This run uses the IHP SG13G2 PDK with a modified .lib file. The gates' delay, capacitance and power values were changed, so the results differ from those of the original IHP SG13G2. The other PDK files (.lef, .gds, wire RC) are unchanged.

===== src/rtl/decoder_param.sv =====
// decoder_param: registered one-hot decoder with a self-scan sweep mode.
// Define DECODER_ERRCNT_EN to add the saturating out-of-range counter o_err_cnt.
module decoder_param #(
  parameter int IN_W      = 4,
  parameter int OUT_N     = 10,
  parameter int SCAN_HOLD = 2
) (
  input  logic             i_clk,
  input  logic             i_rst_n,
  input  logic             i_valid,
  input  logic [IN_W-1:0]  i_data,
  input  logic             i_mode,
  output logic [OUT_N-1:0] o_decode,
  output logic             o_valid,
  output logic             o_err,
  output logic             o_scan_done
`ifdef DECODER_ERRCNT_EN
  ,
  output logic [7:0]       o_err_cnt
`endif
);
  localparam int SW = $clog2(OUT_N + 1);
  localparam int HW = $clog2(SCAN_HOLD + 1);
  typedef enum logic [1:0] {IDLE, DECODE, SCAN, DONE} state_t;
  state_t state, state_nx;
  logic [SW-1:0] scan_cnt, scan_nx;
  logic [HW-1:0] hold_cnt, hold_nx;
  logic [OUT_N-1:0] one, dec_nx;
  logic valid_nx, err_nx, done_nx, oor, last_hold, sweep_end;
  assign one       = {{(OUT_N-1){1'b0}}, 1'b1};
  assign oor       = 32'(i_data) >= OUT_N;
  assign last_hold = hold_cnt == HW'(SCAN_HOLD - 1);
  // scan_cnt reaching OUT_N means the final code has already been held
  assign sweep_end = scan_cnt == SW'(OUT_N);
  always_comb begin
    state_nx = state;
    scan_nx  = scan_cnt;
    hold_nx  = hold_cnt;
    dec_nx   = o_decode;
    err_nx   = o_err;
    valid_nx = 1'b0;
    done_nx  = 1'b0;
    case (state)
      IDLE, DECODE: begin
        if (i_mode) begin
          state_nx = SCAN;
          scan_nx  = '0;
          hold_nx  = '0;
        end else if (i_valid) begin
          state_nx = DECODE;
          dec_nx   = oor ? '0 : one << i_data;
          err_nx   = oor;
          valid_nx = 1'b1;
        end else
          state_nx = IDLE;
      end
      SCAN: begin
        if (!i_mode)
          state_nx = IDLE;
        else if (sweep_end) begin
          state_nx = DONE;
          done_nx  = 1'b1;
        end else begin
          dec_nx   = one << scan_cnt;
          err_nx   = 1'b0;
          valid_nx = 1'b1;
          hold_nx  = last_hold ? '0 : hold_cnt + 1'b1;
          scan_nx  = scan_cnt + SW'(last_hold);
        end
      end
      default: state_nx = IDLE;
    endcase
  end
  always_ff @(posedge i_clk or negedge i_rst_n)
    if (!i_rst_n) begin
      state       <= IDLE;
      scan_cnt    <= '0;
      hold_cnt    <= '0;
      o_decode    <= '0;
      o_valid     <= 1'b0;
      o_err       <= 1'b0;
      o_scan_done <= 1'b0;
    end else begin
      state       <= state_nx;
      scan_cnt    <= scan_nx;
      hold_cnt    <= hold_nx;
      o_decode    <= dec_nx;
      o_valid     <= valid_nx;
      o_err       <= err_nx;
      o_scan_done <= done_nx;
    end
`ifdef DECODER_ERRCNT_EN
  always_ff @(posedge i_clk or negedge i_rst_n)
    if (!i_rst_n)
      o_err_cnt <= '0;
    else if (valid_nx && err_nx && o_err_cnt != 8'hff)
      o_err_cnt <= o_err_cnt + 8'd1;
`endif
endmodule


===== config.mk =====
export PLATFORM = ihp-sg13g2
export DESIGN_NAME = decoder_param
export DESIGN_NICKNAME = d
export VERILOG_FILES = /design/src/rtl/decoder_param.sv
export SDC_FILE = /design/constraint.sdc
export NUM_CORES = 1
export LEC_CHECK = 0
export ABC_AREA = 1
export BUFFER_PORTS_ARGS = -buffer_cell sg13g2_buf_2
export CAP_MARGIN = 20
export CORE_MARGIN = 20
export CORE_UTILIZATION = 40
export DETAILED_ROUTE_END_ITERATION = 12
export HOLD_SLACK_MARGIN = 0.12
export LIB_FILES = /design/modified/sg13g2_stdcell_typ_1p20V_25C.lib
export PLACE_DENSITY_LB_ADDON = 0.15
export SYNTH_ARGS = -nofsm -noshare
export SYNTH_HDL_FRONTEND = slang
export SYNTH_SLANG_ARGS = --single-unit

===== constraint.sdc =====
create_clock -name i_clk -period 0.8 [get_ports i_clk]
set_input_delay 0.2 -clock i_clk [delete_from_list [all_inputs] [get_ports i_clk]]
set_output_delay 0.2 -clock i_clk [all_outputs]
set_load 0.05 [all_outputs]

===== ihp-sg13g2_excerpts/config.mk =====
# Excerpt of ihp-sg13g2/config.mk
# The design's config.mk overrides what is set with ?=.
export DONT_USE_CELLS += \
sg13g2_lgcp_1 \
sg13g2_sighold \
sg13g2_slgcp_1 \
sg13g2_dfrbp_2
export IO_PLACER_V ?= Metal2
export IO_PLACER_H ?= Metal3
export CORE_MARGIN ?= 17.5
export PLACE_DENSITY ?= 0.65
export MIN_ROUTING_LAYER    ?= Metal2
export MAX_ROUTING_LAYER    ?= Metal5

===== ihp-sg13g2_excerpts/tech.lef =====
# Excerpt of ihp-sg13g2/lef/sg13g2_tech.lef
LAYER Metal1
  TYPE ROUTING ;
  DIRECTION HORIZONTAL ;
  PITCH 0.42 ;
  WIDTH 0.16 ;
END Metal1
LAYER Metal2
  TYPE ROUTING ;
  DIRECTION VERTICAL ;
  PITCH 0.48 ;
  WIDTH 0.20 ;
END Metal2
LAYER Metal3
  TYPE ROUTING ;
  DIRECTION HORIZONTAL ;
  PITCH 0.42 ;
  WIDTH 0.20 ;
END Metal3
LAYER Metal4
  TYPE ROUTING ;
  DIRECTION VERTICAL ;
  PITCH 0.48 ;
  WIDTH 0.20 ;
END Metal4
LAYER Metal5
  TYPE ROUTING ;
  DIRECTION HORIZONTAL ;
  PITCH 0.42 ;
  WIDTH 0.20 ;
END Metal5
# Excerpt of ihp-sg13g2/lef/sg13g2_stdcell.lef
SITE CoreSite
  CLASS CORE ;
  SIZE 0.48 BY 3.78 ;
END CoreSite

===== ihp-sg13g2_excerpts/setRC.tcl =====
# Excerpt of ihp-sg13g2/setRC.tcl
# kohm/um and pF/um, for estimates until the routed wires are extracted.
set_layer_rc -layer Metal2 -resistance 2.53519E-03 -capacitance 1.69121E-04
set_layer_rc -layer Metal3 -resistance 1.54329E-03 -capacitance 1.82832E-04
set_layer_rc -layer Metal4 -resistance 6.31424E-04 -capacitance 1.66454E-04
set_layer_rc -layer Metal5 -resistance 6.84051E-04 -capacitance 8.57431E-05
set_wire_rc -signal -resistance 2.07259E-03 -capacitance 1.73072E-04
set_wire_rc -clock -resistance 2.48603E-03 -capacitance 1.44812E-04

===== ihp-sg13g2_excerpts/modified/cells.lib =====
/* modified .lib (not the original values) */
/* Excerpt of the modified library that the flow read. Cells: for some kinds of gate, the type with
   the most instances after synthesis. Some cells of the worst setup path after synthesis are
   included. Delay tables are given for some arcs of that path, cut to the rows and columns near its
   slews and loads. Where several tables fit an arc's edges, the slowest sets its delay; tables that
   set no delay on this path are left out. Further tables are examples, with their first few index
   points only. Other cells, attributes and tables are omitted. */
/* /design/modified/sg13g2_stdcell_typ_1p20V_25C.lib (modified) */
library (sg13g2_stdcell_typ_1p20V_25C) {
  delay_model : table_lookup;
  capacitive_load_unit (1,pf);
  leakage_power_unit : "1pW";
  time_unit : "1ns";
  voltage_unit : "1V";
  input_threshold_pct_fall : 50;
  input_threshold_pct_rise : 50;
  nom_voltage : 1.2;
  output_threshold_pct_fall : 50;
  output_threshold_pct_rise : 50;
  slew_lower_threshold_pct_fall : 20;
  slew_lower_threshold_pct_rise : 20;
  slew_upper_threshold_pct_fall : 80;
  slew_upper_threshold_pct_rise : 80;
  power_lut_template (POWER_7x7ds1) {
    variable_1 : input_transition_time;
    variable_2 : total_output_net_capacitance;
  }
  lu_table_template (TIMING_DELAY_7x7ds1) {
    variable_1 : input_net_transition;
    variable_2 : total_output_net_capacitance;
  }
  power_lut_template (passive_POWER_7x1ds1) {
    variable_1 : input_transition_time;
  }
  cell (sg13g2_a21oi_1) {
    area : 9.072;
    cell_leakage_power : 69.831;
    pin (Y) {
      direction : "output";
      function : "!((A1*A2)+B1)";
      timing () {
        related_pin : "B1";
        timing_sense : negative_unate;
        timing_type : combinational;
        when : "(A1 * !A2)";
        cell_rise (TIMING_DELAY_7x7ds1) {
          index_1 ("0.0186, 0.0966, 0.174");
          index_2 ("0.001, 0.0234");
          values ( \
            "0.0230109, 0.0924986", \
            "0.0371666, 0.110822", \
            "0.0457927, 0.128296" \
          );
        }
      }
      internal_power () {
        related_pin : "B1";
        rise_power (POWER_7x7ds1) {
          index_1 ("0.0186, 0.0966");
          index_2 ("0.001, 0.0234");
          values ( \
            "0.00194021, 0.00232732", \
            "0.00188878, 0.00211201" \
          );
        }
      }
    }
    pin (A1) {
      direction : "input";
      capacitance : 0.00397837;
    }
    pin (A2) {
      direction : "input";
      capacitance : 0.00402533;
    }
    pin (B1) {
      direction : "input";
      capacitance : 0.00379934;
    }
  }
  cell (sg13g2_a21oi_2) {
    area : 14.5152;
    pin (Y) {
      direction : "output";
      function : "!((A1*A2)+B1)";
      timing () {
        related_pin : "B1";
        timing_sense : negative_unate;
        timing_type : combinational;
        when : "(A1 * !A2)";
        cell_rise (TIMING_DELAY_7x7ds1) {
          index_1 ("0.0186, 0.0966");
          index_2 ("0.001, 0.0468, 0.078");
          values ( \
            "0.0209036, 0.092143, 0.139221", \
            "0.0343482, 0.110466, 0.157665" \
          );
        }
      }
    }
    pin (A1) {
      direction : "input";
      capacitance : 0.00767321;
    }
    pin (A2) {
      direction : "input";
      capacitance : 0.00802597;
    }
    pin (B1) {
      direction : "input";
      capacitance : 0.00744495;
    }
  }
  cell (sg13g2_a22oi_1) {
    area : 10.8486;
    pin (Y) {
      direction : "output";
      function : "!((A1*A2)+(B1*B2))";
      timing () {
        related_pin : "A1";
        timing_sense : negative_unate;
        timing_type : combinational;
        when : "(A2 * B1)";
        cell_fall (TIMING_DELAY_7x7ds1) {
          index_1 ("0.0186, 0.0966");
          index_2 ("0.001, 0.0234, 0.039");
          values ( \
            "0.0231342, 0.0726284, 0.106003", \
            "0.0395648, 0.0944887, 0.128079" \
          );
        }
      }
    }
    pin (A1) {
      direction : "input";
      capacitance : 0.00409677;
    }
    pin (A2) {
      direction : "input";
      capacitance : 0.00408631;
    }
    pin (B1) {
      direction : "input";
      capacitance : 0.00400999;
    }
    pin (B2) {
      direction : "input";
      capacitance : 0.00398031;
    }
  }
  cell (sg13g2_buf_4) {
    area : 14.5152;
    cell_leakage_power : 344.101;
    pin (X) {
      direction : "output";
      function : "A";
      timing () {
        related_pin : "A";
        timing_sense : positive_unate;
        timing_type : combinational;
        cell_rise (TIMING_DELAY_7x7ds1) {
          index_1 ("0.0186, 0.0966");
          index_2 ("0.001, 0.0936");
          values ( \
            "0.0630678, 0.13036", \
            "0.10018, 0.168525" \
          );
        }
      }
    }
    pin (A) {
      direction : "input";
      capacitance : 0.00573833;
    }
  }
  cell (sg13g2_dfrbpq_1) {
    area : 48.9888;
    cell_leakage_power : 387.992;
    pin (Q) {
      direction : "output";
      function : "IQ";
      timing () {
        related_pin : "CLK";
        timing_sense : non_unate;
        timing_type : rising_edge;
        cell_rise (TIMING_DELAY_7x7ds1) {
          index_1 ("0.0186, 0.0966");
          index_2 ("0.001, 0.0234");
          values ( \
            "0.0969134, 0.137365", \
            "0.120207, 0.161015" \
          );
        }
      }
    }
    pin (CLK) {
      direction : "input";
      capacitance : 0.00373907;
      internal_power () {
        rise_power (passive_POWER_7x1ds1) {
          index_1 ("0.0186, 0.0966");
          values ( \
            "0.0118201, 0.0114067" \
          );
        }
      }
    }
    pin (D) {
      direction : "input";
      capacitance : 0.00191649;
    }
    pin (RESET_B) {
      direction : "input";
      capacitance : 0.00686699;
    }
    ff (IQ,IQN) {
      clear : "RESET_B'";
      clocked_on : "CLK";
      next_state : "D";
    }
  }
  cell (sg13g2_inv_1) {
    area : 5.4432;
    cell_leakage_power : 63.0032;
    pin (Y) {
      direction : "output";
      function : "!(A)";
      timing () {
        related_pin : "A";
        timing_sense : negative_unate;
        timing_type : combinational;
        cell_rise (TIMING_DELAY_7x7ds1) {
          index_1 ("0.0186, 0.0966, 0.174");
          index_2 ("0.001, 0.0234, 0.039");
          values ( \
            "0.0125445, 0.0517871, 0.0781636", \
            "0.0242984, 0.0777012, 0.105129", \
            "0.0301702, 0.0982283, 0.128855" \
          );
        }
      }
    }
    pin (A) {
      direction : "input";
      capacitance : 0.0030395;
    }
  }
  cell (sg13g2_nand2_1) {
    area : 7.2576;
    cell_leakage_power : 59.3093;
    pin (Y) {
      direction : "output";
      function : "!(A*B)";
      timing () {
        related_pin : "A";
        timing_sense : negative_unate;
        timing_type : combinational;
        cell_rise (TIMING_DELAY_7x7ds1) {
          index_1 ("0.0186, 0.0966, 0.174");
          index_2 ("0.001, 0.0234");
          values ( \
            "0.0152211, 0.0581964", \
            "0.0292828, 0.0867737", \
            "0.0363001, 0.109416" \
          );
        }
      }
    }
    pin (A) {
      direction : "input";
      capacitance : 0.0040403;
    }
    pin (B) {
      direction : "input";
      capacitance : 0.00416937;
    }
  }
  cell (sg13g2_nor2_1) {
    area : 7.2576;
    cell_leakage_power : 96.1913;
    pin (Y) {
      direction : "output";
      function : "!(A+B)";
      timing () {
        related_pin : "B";
        timing_sense : negative_unate;
        timing_type : combinational;
        cell_rise (TIMING_DELAY_7x7ds1) {
          index_1 ("0.0186, 0.0966");
          index_2 ("0.001, 0.0234, 0.039");
          values ( \
            "0.019494, 0.0923362, 0.141887", \
            "0.0320751, 0.111753, 0.16136" \
          );
        }
      }
      internal_power () {
        related_pin : "B";
        rise_power (POWER_7x7ds1) {
          index_1 ("0.0186, 0.0966");
          index_2 ("0.001, 0.0234");
          values ( \
            "0.00251203, 0.00298187", \
            "0.00241821, 0.00269703" \
          );
        }
      }
    }
    pin (A) {
      direction : "input";
      capacitance : 0.00443939;
    }
    pin (B) {
      direction : "input";
      capacitance : 0.00426183;
    }
  }
}

Results with the modified .lib:
; Cells and area after synthesis, for the excerpt's cell types
[synth_cells_by_type]
columns = cell, count, total_area_um2
row1 = nor2_1, 40, 290.3
row2 = dfrbpq_1, 21, 1028.8
row3 = a21oi_1, 20, 181.4
row4 = inv_1, 19, 103.4
row5 = nand2_1, 12, 87.1
row6 = a22oi_1, 4, 43.4
row7 = a21oi_2, 2, 29.0
row8 = buf_4, 2, 29.0
row9 = types not in the excerpt (9), 18, 174.2
row10 = all cells, 138, 1966.7

; Worst setup path after synthesis, arc by arc
; OpenSTA, ideal clock, no wires.
[synth_launch]
path_kind = input to register
port_arrival_ns = 0.2000
[synth_arcs]
columns = cell, arc, edges, in_slew_ns, load_pF, cell_delay_ns, out_arrival_ns
row1 = nor2_1, B to Y, fall to rise, 0.0000, 0.0078, 0.0382, 0.2382
row2 = a22oi_1, A1 to Y, rise to fall, 0.0462, 0.0104, 0.0504, 0.2886
row3 = a21oi_2, B1 to Y, fall to rise, 0.0458, 0.0207, 0.0570, 0.3456
row4 = buf_4, A to X, rise to rise, 0.0590, 0.0434, 0.1134, 0.4590
row5 = nor2_1, B to Y, rise to fall, 0.0538, 0.0037, 0.0215, 0.4805
row6 = a21oi_1, B1 to Y, fall to rise, 0.0249, 0.0019, 0.0270, 0.5075
[synth_path_end]
t_arrival_ns = 0.5075
t_required_ns = 0.7276
setup_slack_ns = 0.2202

Results with the modified .lib:
==> metrics <==
Reg2Reg Depth=6; worst slew pin tran=0.157 ns; Synth top area share=0.523; hold_buf cts=0; DRT iter0 DRCs=85; Worst path max stage delay=0.14 ns; clock sink count=21; core area=0.00447 mm²; Worst Skew=0.00697 ns; row count=17; Metal4 WL=113 µm; Arr. time, crit path=0.78 ns; TritonCTS Buffers=5; Critical Path Start=state[1]; post-CTS sizing=0; syn_area_per_cell=14.3 µm²; Final Setup Violations=0; Leakage=85.6 nW; CP endpoint kind=flop; post-CTS setup buffers=0; Clock Pin Slew Worst Setup and Hold Paths=0.05 ns; RD Place Congestion=0.467; Metal3 wire length=1380 µm; total number of vias=932; RSZ-0062 raised after global routing=no; fin nets=177; vias in the first global route=963; die area=0.0121 mm²; hold crit path type=in -> reg; Skew-Pair Late Insertion Delay=0.18 ns; # IOs=21; CTS tree=done; synth warn=1; beginning of the worst register-to-register path=state[1]; P_sw=0.000788 W; Logic pwr share=0.200; setup tns final=0 ns; FF-to-FF setup slack=0.13 ns; Metal2 WL=1870 µm; drt total wl=3360 µm; worst hold start=i_mode; CP endpoint=o_decode[9]; vias per cell=5.48; number of I/O port buffers=20; number of diodes=0; global route overflow=0; Critical Path Fanout Max=8; Max-Cap Viols=0; Area contributors post-synth=dfrbpq_1 52%, nor2_1 15%, a21oi_1 9.2%, inv_1 5.3%, nand2_1 4.4%; dpl hpwl=2640 µm; fin crit share=0.842; Switching Fraction=0.269; Total GRT Usage=0.0427; H-Tree Depth=2; largest net degree at the start of global routing=9; chip width=110 µm; synthesized cell area=0.00197 mm²; Yosys top cell by area=dfrbpq_1; Synth-to-Final Area Change=16.2%; Flop pwr share=0.608; number of synthesized register bits=21; Int Power=0.00214 W; clock power share=0.192; sequential share of the synthesized area=0.523; # Taps=0; initial core utilization=0.440; status=finished clean; final hold vios=0; maximum VDD drop=0.00466 V; Pre-Repair DR Iteration Count=4; Crit path depth=6; final hold slack=0.148 ns; Final min period=0.674 ns; pwr dens=1280 mW/mm²; number of max-fanout violations in the final report=0; cell family with most CP delay=simple AND/OR/NAND/NOR gates; kind of critical path=reg -> reg; Post-Synthesis Cells=138; cell at the slowest stage of the critical path=dfrbpq_1; antenna violations before repair=0; worst path bufs/invs=1; CP startpoint kind=flop; fin. max-slew vios=0; first-pass GRT wire length=5770 µm; post-route ant nets=0; chip height=110 µm; reg-to-reg endpoint=o_decode[9]; library cells used by synthesis=17; CTS root buf=buf_4; share of post-route cells with drive strength above 1=0.224; wire per inst=19.7 µm; DRC violations left=0; Slew headroom=0.938; CP cell instances=nand2_2 > nor2_2 > a21oi_2 > buf_1 > nor2_1 > a21oi_1; maximum root-to-sink buffer count=2; syn_nets=146; Data required, critical path=0.91 ns; maximum clock frequency=1480 MHz
## worst reg2reg max path, delay by kind of cell (launching register included)
family,cells,stage delay (ns)
AO/OA/AOI/OAI,2,0.10
buffers and inverters,1,0.13
flip-flops,1,0.14
AND/OR/NAND/NOR,3,0.24
## cell type report
type                    instances  area, µm²
repair buffers                 26        249
inverters                      20        111
fillers                       283       2190
multi-input cells              95        798
clock buffers                   8       99.8
flip-flops and latches         21       1030
## cell usage after synthesis
cell type  count
nand3b_1       1
a21o_1         1
a21oi_2        2
dfrbpq_1      21
nor2b_1        4
nand2_2        1
inv_1         19
buf_4          2
nand2_1       12
inv_2          1
nor2_1        40
a21oi_1       20
nand3_1        3
nor3_1         2
a22oi_1        4
nor2_2         2
nand2b_1       3
## metal layers
layer / up-vias / part of all wire / GRT usage
Metal5: - / 0 / 0
Metal4: 0 / 0.034 / 0
Metal3: 17 / 0.41 / 0.0609
Metal2: 398 / 0.56 / 0.117
Metal1: 517 / - / -
## how the worst min path moves through the flow
| stage | to | slack (ns) | cells after the start |
|---|---|---|---|
| final | state[1] | 0.15 | 3 |
| after CTS | state[0] | 0.14 | 2 |
| after detailed placement | hold_cnt[1] | 0.16 | 2 |
| after global placement | hold_cnt[1] | 0.16 | 2 |
| after global routing | state[0] | 0.14 | 2 |
| after floorplan | hold_cnt[1] | 0.16 | 2 |
## through the flow
| step | setup WS, ns | cells | total power (W) | utilization | instance area, µm² |
|---|---|---|---|---|---|
| after global routing | 0.0379 | 170 | 0.00306 | 0.511 | 2290 |
| after global placement | 0.0801 | 162 | 0.00239 | 0.489 | 2190 |
| after CTS | 0.121 | 170 | 0.00296 | 0.511 | 2290 |
| final | 0.126 | 170 | 0.00293 | 0.511 | 2290 |
| after detailed placement | 0.0563 | 162 | 0.00239 | 0.489 | 2190 |
| after floorplan | 0.220 | 138 | 0.00221 | - | 1970 |
## logic make-up after synthesis
group                  after synthesis  synth area share
AO/OA/AOI/OAI                       27             0.136
flip-flops                          21             0.523
AND/OR/NAND/NOR                     68             0.270
buffers and inverters               22            0.0710
## power by group through the flow
stage                     Clock [W]  Sequential [W]  Combinational [W]
after CTS                  0.000577         0.00178           0.000597
final                      0.000563         0.00178           0.000585
after detailed placement          0         0.00180           0.000594
after floorplan                   0         0.00198           0.000236
after global placement            0         0.00180           0.000587
after global routing       0.000622         0.00180           0.000640
## layout by cell type, fill, tap and decap left out
cell	netlist	routed
nand2_1	12	12
inv_2	1	1
nand3b_1	1	1
nand2b_1	3	3
nor2_1	40	40
nand2_2	1	1
nor2_2	2	2
buf_2	0	24
dfrbpq_1	21	21
a21o_1	1	1
a21oi_1	20	20
nor2b_1	4	4
nand3_1	3	3
a22oi_1	4	4
buf_4	2	8
nor3_1	2	2
inv_1	19	19
buf_1	0	2
a21oi_2	2	2
## sequential cells by signal, summed over array words and instances (netlist names)
signal       cells
hold_cnt         2
o_decode        10
o_err            1
o_scan_done      1
o_valid          1
scan_cnt         4
state            2
No activity file was read; power rests on OpenSTA's default activity.
